===== config.mk =====
export PLATFORM = ihp-sg13g2
export DESIGN_NAME = ppu_mem_arbiter_flat
export DESIGN_NICKNAME = d
export VERILOG_FILES = /design/src/rtl/ppu_mem_arbiter_pkg.sv /design/src/rtl/ppu_mem_arbiter_if.sv /design/src/rtl/ppu_mem_arbiter_rr_arbiter.sv /design/src/rtl/ppu_mem_arbiter.sv /design/src/flat_wrapper.sv
export SDC_FILE = /design/constraint.sdc
export NUM_CORES = 1
export LEC_CHECK = 0
export CAP_MARGIN = 20
export CORE_ASPECT_RATIO = 0.5
export CORE_MARGIN = 22
export CORE_UTILIZATION = 52
export CTS_CLUSTER_SIZE = 6
export DETAILED_ROUTE_END_ITERATION = 10
export DONT_BUFFER_PORTS = 1
export PLACE_DENSITY_LB_ADDON = 0.2
export SLEW_MARGIN = 40
export SYNTH_ARGS = -nofsm -noshare
export SYNTH_HDL_FRONTEND = slang
export SYNTH_SLANG_ARGS = --single-unit

===== constraint.sdc =====
create_clock -name i_clk -period 1.2 [get_ports i_clk]
set_clock_uncertainty 0.05 [all_clocks]
set_input_delay 0.06 -clock i_clk [delete_from_list [all_inputs] [get_ports i_clk]]
set_output_delay 0.06 -clock i_clk [all_outputs]
set_load 0.02 [all_outputs]

===== src/rtl/ppu_mem_arbiter_pkg.sv =====
// ppu_mem_arbiter_pkg
// Shared constants and types for the PPU external-RAM arbiter: word widths,
// sequencer state encodings and a helper for nibbles per word.
package ppu_mem_arbiter_pkg;

  localparam int PPU_MEM_ADDR_BITS = 16;
  localparam int PPU_MEM_DATA_BITS = 16;

  typedef enum logic [1:0] {
    PPU_MEM_STATE_IDLE = 2'd0,
    PPU_MEM_STATE_ADDR = 2'd1,
    PPU_MEM_STATE_WAIT = 2'd2,
    PPU_MEM_STATE_DATA = 2'd3
  } ppu_mem_state_t;

  // Number of pin-width beats needed to move one 16-bit word.
  function automatic int nibbles_per_word(input int pins);
    return PPU_MEM_ADDR_BITS / pins;
  endfunction

endpackage


===== src/rtl/ppu_mem_arbiter_if.sv =====
// ppu_mem_arbiter_if
// Bundle between the fetch requesters / RAM pins and the arbiter.
//   enable      : allow new grants
//   req_valid   : per-requester request
//   req_addr    : packed word addresses, requester i at [16i+15:16i]
//   req_ready   : one-hot grant
//   resp_valid  : one-hot response pulse
//   resp_data   : read word
//   addr_pins   : address nibble stream to RAM
//   data_pins   : data nibble stream from RAM
//   busy        : transaction in flight
// master = requester/pin side, slave = arbiter.
interface ppu_mem_arbiter_if #(
  parameter int NUM_REQ  = 3,
  parameter int RAM_PINS = 4
);
  import ppu_mem_arbiter_pkg::*;

  logic                                   enable;
  logic [NUM_REQ-1:0]                     req_valid;
  logic [PPU_MEM_ADDR_BITS*NUM_REQ-1:0]   req_addr;
  logic [NUM_REQ-1:0]                     req_ready;
  logic [NUM_REQ-1:0]                     resp_valid;
  logic [PPU_MEM_DATA_BITS-1:0]           resp_data;
  logic [RAM_PINS-1:0]                    addr_pins;
  logic [RAM_PINS-1:0]                    data_pins;
  logic                                   busy;

  modport master (
    output enable, req_valid, req_addr, data_pins,
    input  req_ready, resp_valid, resp_data, addr_pins, busy
  );

  modport slave (
    input  enable, req_valid, req_addr, data_pins,
    output req_ready, resp_valid, resp_data, addr_pins, busy
  );

endinterface


===== src/rtl/ppu_mem_arbiter_rr_arbiter.sv =====
// rr_arbiter
// Combinational round-robin pick: searches last+1, last+2, ... modulo
// NUM_REQ and returns the first active request.
//   i_req       : request vector
//   i_last      : index of the previously granted requester
//   o_grant     : one-hot winner (zero if no request)
//   o_grant_idx : encoded winner
module rr_arbiter #(
  parameter int NUM_REQ = 3,
  parameter int IDX_W   = $clog2(NUM_REQ)
) (
  input  logic [NUM_REQ-1:0] i_req,
  input  logic [IDX_W-1:0]   i_last,
  output logic [NUM_REQ-1:0] o_grant,
  output logic [IDX_W-1:0]   o_grant_idx
);

  logic w_found;
  int   w_idx;

  always_comb begin
    o_grant     = '0;
    o_grant_idx = '0;
    w_found     = 1'b0;
    w_idx       = 0;
    for (int k = 1; k <= NUM_REQ; k++) begin
      w_idx = (int'(i_last) + k) % NUM_REQ;
      // Inner constant-index loop keeps the selects statically sized.
      for (int j = 0; j < NUM_REQ; j++) begin
        if (!w_found && (j == w_idx) && i_req[j]) begin
          w_found     = 1'b1;
          o_grant[j]  = 1'b1;
          o_grant_idx = IDX_W'(j);
        end
      end
    end
  end

endmodule


===== src/rtl/ppu_mem_arbiter.sv =====
// ppu_mem_arbiter
// Shares the nibble-serial external RAM port among NUM_REQ fetch units.
// One round-robin grant per transaction: address shifted out MSB-first,
// fixed LATENCY turnaround, then the read word is assembled from data_pins
// and returned with a one-cycle resp_valid pulse.
//   i_clk   : clock
//   i_reset : synchronous active-high reset
//   bus     : requester / RAM pin bundle (slave side)
//
// state | meaning
// IDLE  | waiting for a request; req_ready asserted combinationally
// ADDR  | driving address nibbles, cnt = nibble position
// WAIT  | turnaround, addr_pins = 0, cnt counts LATENCY cycles
// DATA  | sampling data nibbles, cnt = nibble position
module ppu_mem_arbiter
  import ppu_mem_arbiter_pkg::*;
#(
  parameter int RAM_PINS = 4,
  parameter int NUM_REQ  = 3,
  parameter int LATENCY  = 2
) (
  input  logic             i_clk,
  input  logic             i_reset,
  ppu_mem_arbiter_if.slave bus
);

  localparam int N     = nibbles_per_word(RAM_PINS);
  localparam int AW    = PPU_MEM_ADDR_BITS;
  localparam int DW    = PPU_MEM_DATA_BITS;
  localparam int IDX_W = $clog2(NUM_REQ);
  localparam int CNT_W = 8;

  ppu_mem_state_t      r_state;
  logic [CNT_W-1:0]    r_cnt;
  logic [IDX_W-1:0]    r_last;
  logic [IDX_W-1:0]    r_sel;
  logic [AW-1:0]       r_addr_sh;
  logic [DW-1:0]       r_data_sh;
  logic [RAM_PINS-1:0] r_addr_pins;
  logic [NUM_REQ-1:0]  r_resp_valid;
  logic [DW-1:0]       r_resp_data;
  logic                r_busy;

  logic [NUM_REQ-1:0]  w_grant;
  logic [IDX_W-1:0]    w_grant_idx;
  logic [AW-1:0]       w_grant_addr;
  logic [DW-1:0]       w_data_next;
  logic                w_start;

  rr_arbiter #(
    .NUM_REQ (NUM_REQ),
    .IDX_W   (IDX_W)
  ) u_rr (
    .i_req       (bus.req_valid),
    .i_last      (r_last),
    .o_grant     (w_grant),
    .o_grant_idx (w_grant_idx)
  );

  assign w_start       = (r_state == PPU_MEM_STATE_IDLE) && bus.enable && (|bus.req_valid);
  assign bus.req_ready = ((r_state == PPU_MEM_STATE_IDLE) && bus.enable) ? w_grant : '0;

  always_comb begin
    w_grant_addr = '0;
    for (int j = 0; j < NUM_REQ; j++) begin
      if (w_grant_idx == IDX_W'(j)) w_grant_addr = bus.req_addr[j*AW +: AW];
    end
  end

  // Every transaction shifts in exactly N nibbles, so stale bits from the
  // previous word are always pushed out before the result is taken.
  assign w_data_next = (r_data_sh << RAM_PINS) | DW'(bus.data_pins);

  always_ff @(posedge i_clk) begin
    if (i_reset) begin
      r_state      <= PPU_MEM_STATE_IDLE;
      r_cnt        <= '0;
      r_last       <= IDX_W'(NUM_REQ - 1);
      r_sel        <= '0;
      r_addr_sh    <= '0;
      r_data_sh    <= '0;
      r_addr_pins  <= '0;
      r_resp_valid <= '0;
      r_resp_data  <= '0;
      r_busy       <= 1'b0;
    end else begin
      r_resp_valid <= '0;
      case (r_state)
        PPU_MEM_STATE_IDLE: begin
          if (w_start) begin
            r_last      <= w_grant_idx;
            r_sel       <= w_grant_idx;
            // First nibble goes out on the cycle right after the grant.
            r_addr_pins <= w_grant_addr[AW-1 -: RAM_PINS];
            r_addr_sh   <= w_grant_addr << RAM_PINS;
            r_cnt       <= '0;
            r_busy      <= 1'b1;
            r_state     <= PPU_MEM_STATE_ADDR;
          end
        end
        PPU_MEM_STATE_ADDR: begin
          if (r_cnt == CNT_W'(N - 1)) begin
            r_addr_pins <= '0;
            r_cnt       <= '0;
            r_state     <= (LATENCY == 0) ? PPU_MEM_STATE_DATA : PPU_MEM_STATE_WAIT;
          end else begin
            r_addr_pins <= r_addr_sh[AW-1 -: RAM_PINS];
            r_addr_sh   <= r_addr_sh << RAM_PINS;
            r_cnt       <= r_cnt + CNT_W'(1);
          end
        end
        PPU_MEM_STATE_WAIT: begin
          if (r_cnt == CNT_W'(LATENCY - 1)) begin
            r_cnt   <= '0;
            r_state <= PPU_MEM_STATE_DATA;
          end else begin
            r_cnt <= r_cnt + CNT_W'(1);
          end
        end
        PPU_MEM_STATE_DATA: begin
          r_data_sh <= w_data_next;
          if (r_cnt == CNT_W'(N - 1)) begin
            r_resp_data  <= w_data_next;
            r_resp_valid <= NUM_REQ'(1) << r_sel;
            r_busy       <= 1'b0;
            r_state      <= PPU_MEM_STATE_IDLE;
          end else begin
            r_cnt <= r_cnt + CNT_W'(1);
          end
        end
        default: r_state <= PPU_MEM_STATE_IDLE;
      endcase
    end
  end

  assign bus.addr_pins  = r_addr_pins;
  assign bus.resp_valid = r_resp_valid;
  assign bus.resp_data  = r_resp_data;
  assign bus.busy       = r_busy;

endmodule


===== src/flat_wrapper.sv =====
// flat-port wrapper written by rule: the top's interface ports become plain ports
module ppu_mem_arbiter_flat import ppu_mem_arbiter_pkg::*;
#(
  parameter int RAM_PINS = 4,
  parameter int NUM_REQ  = 3,
  parameter int LATENCY  = 2
)
  (i_clk, i_reset, bus_enable, bus_req_valid, bus_req_addr, bus_data_pins, bus_req_ready, bus_resp_valid, bus_resp_data, bus_addr_pins, bus_busy);
  ppu_mem_arbiter_if #(.NUM_REQ(NUM_REQ), .RAM_PINS(RAM_PINS)) bus_i ();
  input  logic i_clk;
  input  logic i_reset;
  input wire logic [$bits(bus_i.enable)-1:0] bus_enable;
  input wire logic [$bits(bus_i.req_valid)-1:0] bus_req_valid;
  input wire logic [$bits(bus_i.req_addr)-1:0] bus_req_addr;
  input wire logic [$bits(bus_i.data_pins)-1:0] bus_data_pins;
  output wire logic [$bits(bus_i.req_ready)-1:0] bus_req_ready;
  output wire logic [$bits(bus_i.resp_valid)-1:0] bus_resp_valid;
  output wire logic [$bits(bus_i.resp_data)-1:0] bus_resp_data;
  output wire logic [$bits(bus_i.addr_pins)-1:0] bus_addr_pins;
  output wire logic [$bits(bus_i.busy)-1:0] bus_busy;
  assign bus_i.enable = bus_enable;
  assign bus_i.req_valid = bus_req_valid;
  assign bus_i.req_addr = bus_req_addr;
  assign bus_i.data_pins = bus_data_pins;
  assign bus_req_ready = bus_i.req_ready;
  assign bus_resp_valid = bus_i.resp_valid;
  assign bus_resp_data = bus_i.resp_data;
  assign bus_addr_pins = bus_i.addr_pins;
  assign bus_busy = bus_i.busy;
  ppu_mem_arbiter #(.RAM_PINS(RAM_PINS), .NUM_REQ(NUM_REQ), .LATENCY(LATENCY)) u_core (.i_clk(i_clk), .i_reset(i_reset), .bus(bus_i));
endmodule

* Yosys cells after proc, flatten, opt, wreduce, memory -nomap -nowiden
Index checks and enable logic that the tools add are counted.
Word-level totals: register bits 66, logic and storage cells 130, input bits 58
Operators by class: shifts and indexed selects 1, equality and inequality tests 19, muxes and demuxes 47, reductions and logical operators 43, add/subtract/negate cells 4, div/mod/pow operators 3, bitwise logic cells 3
Operators with widths (count):
- 2-bit by 32-bit equality test with 1-bit output (first input constant) | 3
- 3-bit by 32-bit equality test with 1-bit output (first input constant) | 3
- 32-bit logical NOT | 3
- 32-bit by 3-bit modulo with 32-bit output (second input constant) | 3
- 16-bit 2-to-1 mux | 5
- 8-bit 2-to-1 mux | 4
- 16-bit case mux with 2 select lines | 1
- 8-bit case mux with 4 select lines | 1
- 2-bit 2-to-1 mux | 11
- 1-bit logical AND | 19
- 1-bit 2-to-1 mux | 19
- 16-bit by 4-bit bitwise OR with 16-bit output | 1
- 8-bit by 1-bit adder with 8-bit output (second input constant) | 1
- 8-bit by 1-bit equality test with 1-bit output (second input constant) | 1
- 8-bit by 2-bit equality test with 1-bit output (second input constant) | 1
- 1-bit logical NOT | 8
- 4-bit 2-to-1 mux | 2
- 2-bit by 1-bit inequality test with 1-bit output (second input constant) | 4
- 2-bit case mux with 4 select lines | 1
- 4-bit case mux with 2 select lines | 1
- 2-bit AND reduction | 4
- 2-bit by 2-bit adder with 3-bit output (second input constant) | 2
- 2-bit equality test (second input constant) | 3
- 3-bit AND reduction | 2
- other kinds (11) | 17

* Longest topological paths before layout
Gate-level depths: netlist of the first run.
depth after elaboration 43, mapped depth 7, gate-level depth less buffers 5

* By module
From an unflattened synthesis of the first run, not the netlist that was laid out.
Unflattened totals: cell total of the unflattened synthesis 365, area, all modules 6026.9 sq um
Modules (own cells, without submodules):
- ppu_mem_arbiter | cells an instance 351, instances 1, area each 5905.4 sq um
- rr_arbiter | cells an instance 14, instances 1, area each 121.6 sq um

* Worst setup path after synthesis of the first run
OpenSTA, ideal clock, no wires.
kind register -> register, from register u_core.r_cnt[2], to register u_core.r_resp_data[4] (netlist: u_core.bus.resp_data[4]), path slack 24 ps, period minus slack after synthesis 1176 ps, data required time 1023 ps, arrival time 999 ps, stages on the path, launching flop included 6, library setup time 127 ps, cells stage by stage dfrbpq_1 or4_1 nor4_2 buf_8 nand2_2 a21oi_2
Between the ends: cells in the longest elaborated chain, start to end 2
RTL lines:
- start: declaration | line ppu_mem_arbiter.sv:34 | logic [CNT_W-1:0] r_cnt;
- start signal: assignment | line ppu_mem_arbiter.sv:109 | r_cnt <= r_cnt + CNT_W'(1);
- start signal: assignment | line ppu_mem_arbiter.sv:117 | r_cnt <= r_cnt + CNT_W'(1);
- start signal: assignment | line ppu_mem_arbiter.sv:128 | r_cnt <= r_cnt + CNT_W'(1);
- 8-bit by 2-bit equality test with 1-bit output | line ppu_mem_arbiter.sv:122 | if (r_cnt == CNT_W'(N - 1)) begin
- 2-bit AND reduction (no source line)
- end signal: assignment | line ppu_mem_arbiter.sv:123 | r_resp_data <= w_data_next;
- end: declaration | line ppu_mem_arbiter.sv:41 | logic [DW-1:0] r_resp_data;
No other way between the ends. A chain may end at the register's enable or synchronous reset.

* Final worst setup path of the first run
from register u_core.r_last[1], to register u_core.r_addr_sh[14]
Between the ends: cells in the longest elaborated chain, start to end 43, elaborated cells between the ends (all ways) 64
RTL lines:
- start: declaration | line ppu_mem_arbiter.sv:35 | logic [IDX_W-1:0] r_last;
- start signal: assignment | line ppu_mem_arbiter.sv:78 | r_last <= IDX_W'(NUM_REQ - 1);
- start signal: assignment | line ppu_mem_arbiter.sv:91 | r_last <= w_grant_idx;
- 2-bit by 1-bit adder with 3-bit output | line ppu_mem_arbiter_rr_arbiter.sv:27 | w_idx = (int'(i_last) + k) % NUM_REQ;
- 32-bit by 3-bit modulo with 32-bit output | line ppu_mem_arbiter_rr_arbiter.sv:27
- 32-bit logical NOT | line ppu_mem_arbiter_rr_arbiter.sv:30 | if (!w_found && (j == w_idx) && i_req[j]) begin
- 1-bit logical AND | line ppu_mem_arbiter_rr_arbiter.sv:30
- 1-bit 2-to-1 mux | line ppu_mem_arbiter_rr_arbiter.sv:30
- 1-bit logical NOT | line ppu_mem_arbiter_rr_arbiter.sv:30
- 1-bit logical AND (2 in series) | line ppu_mem_arbiter_rr_arbiter.sv:30
- 1-bit 2-to-1 mux | line ppu_mem_arbiter_rr_arbiter.sv:30
- (+24 left out)
- 1-bit logical NOT | line ppu_mem_arbiter_rr_arbiter.sv:30
- 1-bit logical AND (2 in series) | line ppu_mem_arbiter_rr_arbiter.sv:30
- 2-bit 2-to-1 mux * | line ppu_mem_arbiter_rr_arbiter.sv:30
- 2-bit logical NOT | line ppu_mem_arbiter.sv:66 | if (w_grant_idx == IDX_W'(j)) w_grant_addr = bus.req_addr[j*AW +: AW];
- 16-bit 2-to-1 mux (2 in series) | line ppu_mem_arbiter.sv:66
- 16-bit 2-to-1 mux * | line ppu_mem_arbiter.sv:66
- 16-bit 2-to-1 mux * | line ppu_mem_arbiter.sv:90 | if (w_start) begin
- 16-bit case mux with 2 select lines * | line ppu_mem_arbiter.sv:88 | case (r_state)
- end signal: assignment | line ppu_mem_arbiter.sv:95 | r_addr_sh <= w_grant_addr << RAM_PINS;
- end signal: assignment | line ppu_mem_arbiter.sv:108 | r_addr_sh <= r_addr_sh << RAM_PINS;
- end: declaration | line ppu_mem_arbiter.sv:37 | logic [AW-1:0] r_addr_sh;
Mark *: on every way between the ends. The rest lies on a longest branch, timed or not. The select of a mux whose other input is x is not followed.

==> results of run 1 <==
==> cells in the final DEF, fill, tap and decap left out <==
master         instances
or4_1                  2
nand2_2               14
a21o_1                11
and2_2                 3
nor2_1                13
dfrbpq_2               6
dlygate4sd3_1         18
nand4_1                3
inv_4                  1
nor3_1                 7
nor2b_2                2
dfrbpq_1              55
o21ai_1                8
xor2_1                 1
nor4_2                 3
xnor2_1                4
nand3_1                6
a21oi_2               13
and2_1                 5
a21oi_1               36
inv_1                 12
nor3_2                 1
buf_1                 44
nand2b_1              13
nor2b_1                7
nand3b_1               2
or2_1                  3
buf_8                  8
or3_2                  1
tiehi                 61
nand2_1               63
buf_4                  1
buf_2                 12
nor2_2                 3
nor4_1                 6
a22oi_1               26
buf_16                16
a221oi_1               7
or2_2                  1
==> routing by layer <==
layer	track usage	vias up	share of wire
Metal5	0	-	0
Metal4	0	0	0.027
Metal3	0.1230	65	0.44
Metal2	0.1927	1348	0.53
Metal1	-	1523	-
==> state kept, by name, summed over array words and instances (netlist names) <==
signal,count
u_core.bus.addr_pins,4
u_core.bus.resp_valid,3
u_core.bus.resp_data,16
u_core.r_addr_sh,12
u_core.r_cnt,8
u_core.r_last,1
u_core.r_sel,2
u_core.r_data_sh,12
u_core.bus.busy,1
u_core.r_state,2
==> where the power goes <==
part	internal, W	switching [W]	total [W]
sequential	0.00284	0.0000424	0.00289
clock	0.00200	0.000752	0.00275
combinational	0.000186	0.000210	0.000396
==> layout make-up <==
type                    instances  area [µm²]
repair buffers                 82       901.8
multi-input cells             264        2611
clock inverters                 3       16.33
fillers                       469        2907
clock buffers                  17       749.3
inverters                      10       59.88
flip-flops and latches         61        2999
tie cells                      61       442.7
==> worst max-delay path: cells and delay by family (launching register included) <==
family	cells	cell delay, ns
buffers and inverters	2	0.26
AO/OA/AOI/OAI	5	0.57
flip-flops	1	0.20
==> cell usage after synthesis, types with 2 or more instances <==
cell	number	area, µm²
nand3_1	6	54.43
nor3_1	8	72.58
nand2b_1	13	117.9
or4_1	2	29.03
buf_1	11	79.83
nor2b_1	9	81.65
and2_1	7	63.50
nand4_1	3	32.66
a22oi_1	26	282.1
nand3b_1	2	25.40
nand2_1	67	486.3
buf_2	8	72.58
nor4_1	6	65.32
a21oi_2	10	145.2
a21oi_1	39	353.8
xnor2_1	4	58.06
or2_1	3	27.22
a21o_1	11	139.7
nor2_1	15	108.9
inv_1	10	54.43
a221oi_1	7	101.6
o21ai_1	8	72.58
dfrbpq_1	61	2988
nor4_2	3	65.32
nand2_2	10	108.9
==> worst paths after layout <==
kind,end,startpoint,cells after the start
max,u_core.r_addr_sh[14]$_SDFFE_PP0P_,u_core.r_last[1]$_SDFFE_PP1P_,7
min,u_core.r_addr_sh[11]$_SDFFE_PP0P_,i_reset,1
max reg2reg,u_core.r_addr_sh[14]$_SDFFE_PP0P_,u_core.r_last[1]$_SDFFE_PP1P_,7
min reg2reg,u_core.bus.resp_valid[0]$_SDFF_PP0_,u_core.r_sel[1]$_SDFFE_PP0P_,1
==> through the flow <==
| stage | util | cell area, µm² | worst slack, ns | TNS (ns) | power, W |
|---|---|---|---|---|---|
| finish | 0.7280 | 7780 | -0.006692 | -0.006692 | 0.006031 |
| global route | 0.7280 | 7780 | -0.06551 | -0.6983 | 0.006193 |
| CTS | 0.7087 | 7573 | -0.00001332 | -0.00001332 | 0.006031 |
| detailed placement | 0.6024 | 6437 | -0.03607 | -0.2120 | 0.003218 |
| global placement | 0.6024 | 6437 | -0.01159 | -0.02898 | 0.003206 |
| floorplan | - | 6231 | 0.02359 | 0 | 0.003131 |
==> cell families after synthesis <==
group                     synth area share
and+or+nand+nor                     0.2392
AOI/OAI and AO/OA                   0.1890
DFF                                 0.5157
buffers and inverters              0.04227
xor gates and xnor gates           0.01253
other                             0.001253
==> repair_timing <==
| item | in CTS | in global routing |
|---|---|---|
| pin swaps | 4 | 21 |
| hold endpoints to repair | 61 | 56 |
| endpoints found under the setup margin | 22 | 40 |
| setup buffers | 7 | 17 |
| resized for setup | 10 | 22 |
==> run_summary.xml, run 1 <==
<?xml version="1.0" encoding="UTF-8"?>
<metrics>
  <group name="yosys">
    <metric name="synth.yosys.warnings" unit="">1</metric>
    <metric name="netlist_instances" unit="">357</metric>
    <metric name="synthDistinctLibCells" unit="">33</metric>
    <metric name="ys_seq_elements" unit="">61</metric>
    <metric name="post_synth.cell_area_avg" unit="µm²">16.23</metric>
    <metric name="postSynth.topFlopCell" unit="">dfrbpq_1</metric>
    <metric name="seq_area_frac_synth" unit="">0.5157</metric>
    <metric name="cell_area_synth" unit="mm²">0.005795</metric>
  </group>
  <group name="global_routing">
    <metric name="via_count_of_the_first_global_routing_pass" unit="">2943</metric>
    <metric name="grt_antenna_before_repair" unit="">0</metric>
    <metric name="gr-total-overflow" unit="">0</metric>
    <metric name="groute.usage.overall" unit="">0.07686</metric>
    <metric name="grt_first_pass_wirelength" unit="µm">19820</metric>
    <metric name="maximum_number_of_pins_on_one_net_before_global_route_repair" unit="">59</metric>
  </group>
  <group name="power_and_ir_drop">
    <metric name="powerDensity" unit="mW/mm²">775.2</metric>
    <metric name="p_leak" unit="nW">241.1</metric>
    <metric name="peakVddDrop" unit="µV">21570</metric>
  </group>
  <group name="run_status">
    <metric name="violations_in_the_final_reports" unit="">negative hold slack, max-fanout violations, negative setup slack</metric>
    <metric name="run_status" unit="">finished, violations left</metric>
  </group>
  <group name="cts">
    <metric name="clock_sink_count" unit="">61</metric>
    <metric name="cts_inserted_buffers" unit="">17</metric>
    <metric name="cts_max_level" unit="">4</metric>
    <metric name="clock_network_latency_to_the_later_pin_of_the_worst_skew_pair" unit="ns">0.29</metric>
    <metric name="cts_hold_repair.buffers" unit="">18</metric>
    <metric name="clock_transition_time_at_the_flip_flop_clock_pins_of_the_worst_setup_and_hold_paths" unit="ns">0.03</metric>
    <metric name="clk_root_buffer_cell" unit="">buf_8</metric>
    <metric name="tritoncts_clock_tree" unit="">done</metric>
    <metric name="clock_tree.buffer_depth" unit="">2</metric>
  </group>
  <group name="place">
    <metric name="port_buffers" unit="">0</metric>
    <metric name="placed_instances" unit="">437</metric>
    <metric name="dp_hpwl" unit="µm">9656</metric>
    <metric name="finalWeightedCongestion" unit="">0.5942</metric>
  </group>
  <group name="final_layout">
    <metric name="fin_nets" unit="">555</metric>
    <metric name="instances_no_fill" unit="">498</metric>
    <metric name="post_route_cells_drive_above_1_share" unit="">0.1707</metric>
    <metric name="antenna_cells_inserted" unit="">0</metric>
    <metric name="area.growth.synth_to_final" unit="%">34.25</metric>
  </group>
  <group name="floorplanning">
    <metric name="num_tap_cells" unit="">0</metric>
    <metric name="initial_utilization" unit="">0.5423</metric>
    <metric name="io_pins" unit="">85</metric>
    <metric name="fp.dieArea" unit="mm²">0.02293</metric>
    <metric name="rows" unit="">19</metric>
    <metric name="core_region_area" unit="mm²">0.01069</metric>
    <metric name="fp.dieH" unit="µm">118.7</metric>
    <metric name="die_w" unit="µm">193.3</metric>
  </group>
  <group name="sta">
    <metric name="min_period" unit="ns">1.207</metric>
    <metric name="fanout_violations" unit="">1</metric>
    <metric name="maxSlewHeadroom" unit="">0.8786</metric>
    <metric name="final_setup_slack_of_the_worst_path" unit="ns">-0.006692</metric>
    <metric name="whs" unit="ns">-0.2216</metric>
    <metric name="grt_setup_unrepaired" unit="">yes</metric>
    <metric name="worst-slew-pin-transition" unit="ns">0.3044</metric>
    <metric name="timing.final.crit_share" unit="">1.006</metric>
    <metric name="timing_hold_violations_final" unit="">59</metric>
    <metric name="setup-violations-final" unit="">1</metric>
    <metric name="total_count_of_max_transition_violations_in_the_final_report" unit="">0</metric>
    <metric name="max_freq" unit="GHz">0.8287</metric>
  </group>
  <group name="worst_setup_path">
    <metric name="timing.critical_path.cells" unit="">a21o_1 -&gt; a221oi_1 -&gt; buf_2 -&gt; buf_8 -&gt; a22oi_1 -&gt; a21o_1 -&gt; a21oi_1</metric>
    <metric name="setup.worst_path.class" unit="">reg2reg</metric>
    <metric name="timing.critical_path.fanout_max" unit="">8</metric>
    <metric name="r2r_setup_slack" unit="ns">-0.007</metric>
    <metric name="startpoint_type" unit="">flip-flop</metric>
    <metric name="critPathMaxStageDelay" unit="ns">0.20</metric>
    <metric name="timing.critical_path.required" unit="ns">1.32</metric>
    <metric name="worstPathArrival" unit="ns">1.33</metric>
    <metric name="slowest_stage" unit="">dfrbpq_2</metric>
    <metric name="crit_top_cell" unit="">a21o_1</metric>
    <metric name="crit_path_end_kind" unit="">flip-flop</metric>
  </group>
  <group name="routing">
    <metric name="metal4RoutedLength" unit="µm">358</metric>
    <metric name="wl_metal3" unit="µm">5787</metric>
    <metric name="postRouteWirelength" unit="µm">13090</metric>
    <metric name="detail_route.first_pass.iterations" unit="">4</metric>
    <metric name="detailedRoute.firstIterationViolations" unit="">210</metric>
    <metric name="routed_via_density" unit="">5.896</metric>
    <metric name="number_of_antenna_violating_nets_in_the_routed_design" unit="">0</metric>
    <metric name="wl_per_cell" unit="µm">26.28</metric>
    <metric name="num_vias" unit="">2936</metric>
    <metric name="drcViolationCount" unit="">0</metric>
    <metric name="metal2Wirelength" unit="µm">6943</metric>
  </group>
  <group name="min_path">
    <metric name="hold_path.class" unit="">in2reg</metric>
  </group>
  <group name="flow_run">
    <metric name="timing.max_cap.violations" unit="">0</metric>
  </group>
</metrics>
Power figures use the tool's default switching activity.
==> inputs of run 2 (changes only) <==
- PLACE_DENSITY: unset -> 0.73
- PLACE_DENSITY_LB_ADDON: 0.2 -> unset
==> run 2 against run 1 <==
Effect of this change:
- the run ends with max-fanout violations, negative setup slack unresolved
- core utilization up 4.9 points
- critical path depth unchanged
- setup slack worse by 0.11 ns
- fmax down 8.2%
- wire length up 17%
- via count up 11%
- clock power about the same
- design area up 6.7%
==> run_summary.xml, run 2 (synthesis results as in run 1) <==
<?xml version="1.0" encoding="UTF-8"?>
<metrics>
  <group name="run_status">
    <metric name="run_status" unit="">finished, violations left</metric>
    <metric name="violations_in_the_final_reports" unit="">max-fanout violations, negative setup slack</metric>
  </group>
  <group name="global_routing">
    <metric name="grt_antenna_before_repair" unit="">0</metric>
    <metric name="grt_first_pass_wirelength" unit="µm">19070</metric>
    <metric name="groute.usage.overall" unit="">0.07379</metric>
    <metric name="gr-total-overflow" unit="">0</metric>
    <metric name="via_count_of_the_first_global_routing_pass" unit="">2762</metric>
    <metric name="maximum_number_of_pins_on_one_net_before_global_route_repair" unit="">59</metric>
  </group>
  <group name="final_layout">
    <metric name="post_route_cells_drive_above_1_share" unit="">0.1657</metric>
    <metric name="instances_no_fill" unit="">525</metric>
    <metric name="largest_register_ff_count" unit="">16</metric>
    <metric name="antenna_cells_inserted" unit="">0</metric>
    <metric name="area.growth.synth_to_final" unit="%">43.27</metric>
    <metric name="layout.core_utilization" unit="">0.7769</metric>
    <metric name="most_common_cell_after_layout_fill_and_taps_aside" unit="">nand2_1</metric>
    <metric name="layout_common_cells" unit="">nand2_1 (64), tiehi (61), dfrbpq_1 (58), dlygate4sd3_1 (46), buf_1 (42)</metric>
    <metric name="fin_nets" unit="">582</metric>
  </group>
  <group name="worst_setup_path">
    <metric name="worstPathArrival" unit="ns">1.41</metric>
    <metric name="r2r_setup_slack" unit="ns">-0.11</metric>
    <metric name="crit_path_end_kind" unit="">flip-flop</metric>
    <metric name="critPathMaxStageDelay" unit="ns">0.23</metric>
    <metric name="slowest_stage" unit="">a221oi_1</metric>
    <metric name="startpoint_type" unit="">flip-flop</metric>
    <metric name="timing.critical_path.fanout_max" unit="">8</metric>
    <metric name="timing.critical_path.cells" unit="">nor2b_2 -&gt; a221oi_1 -&gt; buf_2 -&gt; buf_8 -&gt; a22oi_1 -&gt; a21o_1 -&gt; a21oi_1</metric>
    <metric name="timing.critical_path.required" unit="ns">1.30</metric>
    <metric name="critPathLaunch" unit="">u_core.r_sel[0]$_SDFFE_PP0P_</metric>
    <metric name="r2r_start" unit="">u_core.r_sel[0]$_SDFFE_PP0P_</metric>
    <metric name="setup.worst_path.class" unit="">reg2reg</metric>
  </group>
  <group name="routing">
    <metric name="postRouteWirelength" unit="µm">15290</metric>
    <metric name="number_of_antenna_violating_nets_in_the_routed_design" unit="">0</metric>
    <metric name="routed_via_density" unit="">6.221</metric>
    <metric name="detail_route.first_pass.iterations" unit="">5</metric>
    <metric name="wl_per_cell" unit="µm">29.13</metric>
    <metric name="drcViolationCount" unit="">0</metric>
    <metric name="wl_metal3" unit="µm">6374</metric>
    <metric name="num_vias" unit="">3266</metric>
    <metric name="metal2Wirelength" unit="µm">7725</metric>
    <metric name="detailedRoute.firstIterationViolations" unit="">233</metric>
    <metric name="metal4RoutedLength" unit="µm">1169</metric>
  </group>
  <group name="min_path">
    <metric name="hold_path.class" unit="">in2reg</metric>
    <metric name="hold_path.startpoint" unit="">bus_req_addr[40]</metric>
  </group>
  <group name="floorplanning">
    <metric name="fp.dieArea" unit="mm²">0.02293</metric>
    <metric name="initial_utilization" unit="">0.5423</metric>
    <metric name="die_w" unit="µm">193.3</metric>
    <metric name="fp.dieH" unit="µm">118.7</metric>
    <metric name="rows" unit="">19</metric>
    <metric name="io_pins" unit="">85</metric>
    <metric name="core_region_area" unit="mm²">0.01069</metric>
    <metric name="num_tap_cells" unit="">0</metric>
  </group>
  <group name="place">
    <metric name="dp_hpwl" unit="µm">9314</metric>
    <metric name="finalWeightedCongestion" unit="">0.5712</metric>
    <metric name="place_ws" unit="ns">-0.02600</metric>
    <metric name="placed_instances" unit="">435</metric>
    <metric name="port_buffers" unit="">0</metric>
  </group>
  <group name="sta">
    <metric name="min_period" unit="ns">1.314</metric>
    <metric name="maxSlewHeadroom" unit="">0.9088</metric>
    <metric name="fanout_violations" unit="">2</metric>
    <metric name="worst-slew-pin-transition" unit="ns">0.2287</metric>
    <metric name="timing_hold_violations_final" unit="">0</metric>
    <metric name="grt_setup_unrepaired" unit="">yes</metric>
    <metric name="setup-violations-final" unit="">14</metric>
    <metric name="timing.final.crit_share" unit="">1.095</metric>
    <metric name="whs" unit="ns">0.02638</metric>
    <metric name="total_count_of_max_transition_violations_in_the_final_report" unit="">0</metric>
    <metric name="final_setup_slack_of_the_worst_path" unit="ns">-0.1144</metric>
    <metric name="max_freq" unit="GHz">0.7608</metric>
  </group>
  <group name="cts">
    <metric name="clock_transition_time_at_the_flip_flop_clock_pins_of_the_worst_setup_and_hold_paths" unit="ns">0.03</metric>
    <metric name="clock_network_latency_to_the_later_pin_of_the_worst_skew_pair" unit="ns">0.29</metric>
    <metric name="tritoncts_clock_tree" unit="">done</metric>
    <metric name="clock_tree.buffer_depth" unit="">2</metric>
    <metric name="clk_root_buffer_cell" unit="">buf_8</metric>
    <metric name="cts_inserted_buffers" unit="">17</metric>
    <metric name="cts_max_level" unit="">4</metric>
    <metric name="clock_sink_count" unit="">61</metric>
  </group>
  <group name="power_and_ir_drop">
    <metric name="finalPower" unit="W">0.006169</metric>
    <metric name="p_leak" unit="nW">226.1</metric>
    <metric name="powerDensity" unit="mW/mm²">743.1</metric>
    <metric name="peakVddDrop" unit="µV">12660</metric>
  </group>
  <group name="flow_run">
    <metric name="timing.max_cap.violations" unit="">0</metric>
  </group>
</metrics>
-- run 2: changes by cell type in the layout (fill, tap and decap cells not counted), sizes merged --
cell / change
dlygate4sd3: +28
buf: -1
-- run 2: final timing paths --
check / end / depth (start not counted)
worst max-delay path: u_core.r_addr_sh[11]$_SDFFE_PP0P_ / 7
worst min-delay path: u_core.r_addr_sh[12]$_SDFFE_PP0P_ / 3
worst max register to register: u_core.r_addr_sh[11]$_SDFFE_PP0P_ / 7
worst min register to register: u_core.bus.resp_data[12]$_SDFFE_PP0P_ / 2
-- run 2: timing repair --
| item | 4_1_cts | 5_1_grt |
|---|---|---|
| setup endpoints to repair | 11 | 39 |
| gates cloned | 0 | 0 |
| hold endpoints to repair | 61 | 59 |
| pin swaps | 5 | 24 |
| gates resized for setup | 13 | 19 |
| hold buffers | 11 | 36 |
| setup buffers | 3 | 21 |
-- run 2: per-layer routing --
layer,GRT usage,up-vias,share of wire
Metal4,0,4,0.076
Metal2,0.1883,1505,0.51
Metal3,0.1155,182,0.42
Metal5,0,-,0.0016
Metal1,-,1575,-
-- run 2: stage by stage --
step / TNS (ns) / cell area, µm²
after floorplan: 0 / 6231
after global placement: 0 / 6448
after detailed placement: -0.1035 / 6448
after CTS: -0.007045 / 7461
after global routing: -1.796 / 8303
final: -0.7300 / 8303
-- run 2: layout make-up --
class,instances,area (µm²)
clock inverters,3,16.33
fillers,396,2384
tie cells,61,442.7
multi-input cells,264,2654
repair buffers,109,1386
clock buffers,17,749.3
flip-flops and latches,61,2994
inverters,10,59.88
-- run 2: critical path: cells and delay by family (launching register included) --
family	cells	cell delay [ns]
AND/OR/NAND/NOR	1	0.10
flip-flops	1	0.20
buffers and inverters	2	0.27
AO/OA/AOI/OAI	4	0.57
-- run 2: where the power goes --
group          internal [W]  switching (W)
clock               0.00200       0.000765
combinational      0.000249       0.000271
sequential          0.00284      0.0000439
==> inputs of run 3 (changes only) <==
- TNS_END_PERCENT: unset -> 50
==> run 3 against run 2 <==
Effect of this change:
- the flow finishes with violations (negative hold slack, max-fanout violations, negative setup slack)
- sequential power barely moved
- combinational power fell by 3%
- hold slack got worse by 0.038 ns
- register-to-register slack improved by 0.04 ns
- non-clock buffer count fell by 4
- core utilization fell by 0.44 points
- sequential cell count did not move
- sequential share of layout area rose by 0.21 points
- critical path depth rose by 1
- design area fell by 0.57%
- clock power barely moved
- count of clock-buffer cells in the layout did not move
- critical endpoint is now u_core.bus.addr_pins[1]$_SDFFE_PP0P_
- largest power group unchanged
==> run_summary.xml, run 3 (synthesis results as in run 1) <==
<?xml version="1.0" encoding="UTF-8"?>
<metrics>
  <group name="min_path">
    <metric name="hold-path-cell-count" unit="">3</metric>
    <metric name="hold_path_end" unit="">u_core.bus.addr_pins[2]$_SDFFE_PP0P_</metric>
    <metric name="hold_path.class" unit="">in2reg</metric>
    <metric name="hold_path.startpoint" unit="">i_reset</metric>
  </group>
  <group name="final_layout">
    <metric name="largest_register_ff_count" unit="">16</metric>
    <metric name="register_area" unit="mm²">0.002994</metric>
    <metric name="number_of_fill_cells_in_the_layout" unit="">404</metric>
    <metric name="area.growth.synth_to_final" unit="%">42.45</metric>
    <metric name="multi_input_area" unit="mm²">0.002656</metric>
    <metric name="most_common_cell_after_layout_fill_and_taps_aside" unit="">nand2_1</metric>
    <metric name="fin_nets" unit="">578</metric>
    <metric name="layout.cell_area.non_filler" unit="mm²">0.008256</metric>
    <metric name="antenna_cells_inserted" unit="">0</metric>
    <metric name="post_route_cells_drive_above_1_share" unit="">0.1708</metric>
    <metric name="layout_common_cells" unit="">nand2_1 (64), tiehi (61), dfrbpq_1 (58), dlygate4sd3_1 (44), buf_1 (39)</metric>
  </group>
  <group name="place">
    <metric name="detailed_place.area" unit="mm²">0.006448</metric>
    <metric name="finalWeightedCongestion" unit="">0.5712</metric>
    <metric name="port_buffers" unit="">0</metric>
    <metric name="dp_hpwl" unit="µm">9314</metric>
  </group>
  <group name="worst_setup_path">
    <metric name="cp_top_family" unit="">buffers and inverters</metric>
    <metric name="r2r_setup_slack" unit="ns">-0.08</metric>
    <metric name="startpoint_type" unit="">flip-flop</metric>
    <metric name="timing.critical_path.cells" unit="">nor2b_2 -&gt; a221oi_1 -&gt; buf_2 -&gt; buf_8 -&gt; buf_1 -&gt; and2_1 -&gt; o21ai_1 -&gt; nand3_1</metric>
    <metric name="path_buf_inv" unit="">3</metric>
    <metric name="critPathMaxStageDelay" unit="ns">0.20</metric>
    <metric name="r2r_start" unit="">u_core.r_sel[0]$_SDFFE_PP0P_</metric>
    <metric name="slowest_stage" unit="">dfrbpq_2</metric>
    <metric name="worstPathArrival" unit="ns">1.40</metric>
    <metric name="setup.worst_path.class" unit="">reg2reg</metric>
    <metric name="crit-reg2reg-capture" unit="">u_core.bus.addr_pins[1]$_SDFFE_PP0P_</metric>
    <metric name="ff2ff_path_depth" unit="">8</metric>
    <metric name="timing.critical_path.fanout_max" unit="">7</metric>
    <metric name="timing.critical_path.required" unit="ns">1.32</metric>
    <metric name="crit_path_end_kind" unit="">flip-flop</metric>
  </group>
  <group name="sta">
    <metric name="maxSlewHeadroom" unit="">0.9179</metric>
    <metric name="min_period" unit="ns">1.277</metric>
    <metric name="final_setup_slack_of_the_worst_path" unit="ns">-0.07735</metric>
    <metric name="total_count_of_max_transition_violations_in_the_final_report" unit="">0</metric>
    <metric name="fanout_violations" unit="">2</metric>
    <metric name="whs" unit="ns">-0.01140</metric>
    <metric name="setup-violations-final" unit="">13</metric>
    <metric name="grt_setup_unrepaired" unit="">yes</metric>
    <metric name="setup_tns" unit="ns">-0.2873</metric>
    <metric name="worst-slew-pin-transition" unit="ns">0.2059</metric>
    <metric name="timing.final.crit_share" unit="">1.064</metric>
    <metric name="max_freq" unit="GHz">0.7829</metric>
    <metric name="timing_hold_violations_final" unit="">1</metric>
  </group>
  <group name="run_status">
    <metric name="run_status" unit="">finished, violations left</metric>
    <metric name="violations_in_the_final_reports" unit="">negative hold slack, max-fanout violations, negative setup slack</metric>
  </group>
  <group name="power_and_ir_drop">
    <metric name="finalPower" unit="W">0.006141</metric>
    <metric name="p_leak" unit="nW">227.9</metric>
    <metric name="powerDensity" unit="mW/mm²">743.8</metric>
    <metric name="peakVddDrop" unit="µV">13340</metric>
  </group>
  <group name="floorplanning">
    <metric name="initial_utilization" unit="">0.5423</metric>
    <metric name="num_tap_cells" unit="">0</metric>
    <metric name="fp.dieArea" unit="mm²">0.02293</metric>
    <metric name="io_pins" unit="">85</metric>
    <metric name="die_w" unit="µm">193.3</metric>
    <metric name="core_region_area" unit="mm²">0.01069</metric>
    <metric name="fp.dieH" unit="µm">118.7</metric>
    <metric name="rows" unit="">19</metric>
  </group>
  <group name="routing">
    <metric name="drcViolationCount" unit="">0</metric>
    <metric name="metal4RoutedLength" unit="µm">668</metric>
    <metric name="detailedRoute.firstIterationViolations" unit="">246</metric>
    <metric name="wl_metal3" unit="µm">6288</metric>
    <metric name="metal2Wirelength" unit="µm">7639</metric>
    <metric name="postRouteWirelength" unit="µm">14600</metric>
    <metric name="wl_per_cell" unit="µm">28.02</metric>
    <metric name="num_vias" unit="">3145</metric>
    <metric name="number_of_antenna_violating_nets_in_the_routed_design" unit="">0</metric>
    <metric name="routed_via_density" unit="">6.036</metric>
    <metric name="detail_route.first_pass.iterations" unit="">4</metric>
  </group>
  <group name="global_routing">
    <metric name="grt_antenna_before_repair" unit="">0</metric>
    <metric name="grt_first_pass_wirelength" unit="µm">19050</metric>
    <metric name="via_count_of_the_first_global_routing_pass" unit="">2764</metric>
    <metric name="gr-total-overflow" unit="">0</metric>
    <metric name="groute.usage.overall" unit="">0.07374</metric>
    <metric name="maximum_number_of_pins_on_one_net_before_global_route_repair" unit="">59</metric>
  </group>
  <group name="cts">
    <metric name="clock_tree.buffer_depth" unit="">2</metric>
    <metric name="clock_network_latency_to_the_later_pin_of_the_worst_skew_pair" unit="ns">0.29</metric>
    <metric name="clk_root_buffer_cell" unit="">buf_8</metric>
    <metric name="clock_sink_count" unit="">61</metric>
    <metric name="cts_inserted_buffers" unit="">17</metric>
    <metric name="tritoncts_clock_tree" unit="">done</metric>
    <metric name="cts_max_level" unit="">4</metric>
    <metric name="clock_transition_time_at_the_flip_flop_clock_pins_of_the_worst_setup_and_hold_paths" unit="ns">0.03</metric>
  </group>
  <group name="flow_run">
    <metric name="timing.max_cap.violations" unit="">0</metric>
  </group>
</metrics>
==> run 3: cell count changes in the layout (fill, tap and decap cells not counted) <==
cell | before | now
nor2b_1 | 7 | 6
a21oi_2 | 15 | 16
dlygate4sd3_1 | 46 | 44
a21oi_1 | 34 | 33
nor3_2 | 3 | 2
inv_4 | 1 | 0
nor2b_2 | 2 | 3
nor3_1 | 5 | 6
buf_2 | 11 | 12
buf_1 | 42 | 39
inv_2 | 0 | 1
==> run 3: how the worst max path moves through the flow <==
stage | start | cells after the start | slack (ns) | to
after floorplan | u_core.r_cnt[2]$_SDFFE_PP0P_ | 5 | 0.02 | u_core.bus.resp_data[4]$_SDFFE_PP0P_
after global placement | u_core.r_sel[0]$_SDFFE_PP0P_ | 6 | 0.04 | u_core.r_addr_sh[10]$_SDFFE_PP0P_
after detailed placement | u_core.r_sel[0]$_SDFFE_PP0P_ | 6 | -0.03 | u_core.r_addr_sh[7]$_SDFFE_PP0P_
after CTS | u_core.r_last[1]$_SDFFE_PP1P_ | 5 | -0.01 | bus_req_ready[1]
after global routing | u_core.r_sel[0]$_SDFFE_PP0P_ | 8 | -0.13 | u_core.bus.addr_pins[3]$_SDFFE_PP0P_
final | u_core.r_sel[0]$_SDFFE_PP0P_ | 8 | -0.08 | u_core.bus.addr_pins[1]$_SDFFE_PP0P_
==> run 3: routing by layer <==
layer	vias to the layer above	global-route usage	part of all wire
Metal5	-	0	0
Metal4	0	0	0.046
Metal3	129	0.1155	0.43
Metal2	1450	0.1881	0.52
Metal1	1566	-	-
==> run 3: what timing repair did <==
action | 4_1_cts | 5_1_grt
pin swaps | 5 | 31
endpoints found under the setup margin | 11 | 39
hold buffers | 11 | 34
setup buffers | 3 | 19
hold endpoints to repair | 61 | 59
resized for setup | 9 | 24
==> run 3: metrics by stage <==
step / setup slack [ns] / std cells / utilization / hold slack (ns)
floorplan: 0.02359 / 417 / - / 0.1146
global placement: 0.04023 / 435 / 0.6034 / 0.09838
detailed placement: -0.02600 / 435 / 0.6034 / 0.09892
CTS: -0.01314 / 469 / 0.6971 / -0.2099
global route: -0.1300 / 521 / 0.7725 / 0.002730
finish: -0.07735 / 521 / 0.7725 / -0.01140
==> run 3: layout make-up <==
class                   instances  area share
clock buffers                  17     0.09077
clock inverters                 3    0.001978
multi-input cells             264      0.3218
tie cells                      61     0.05363
repair buffers                105      0.1624
inverters                      10    0.006813
flip-flops and latches         61      0.3626
==> run 3: report_power, final <==
part	total [W]	switching (W)	internal (W)
combinational	0.000503	0.000258	0.000245
sequential	0.00289	0.0000451	0.00284
clock	0.00275	0.000751	0.00200
==> run 3: tightest hold or removal path, stage by stage <==
cell,delay (ns)
nor2_1,0.06
a22oi_1,0.10
nand3_1,0.06
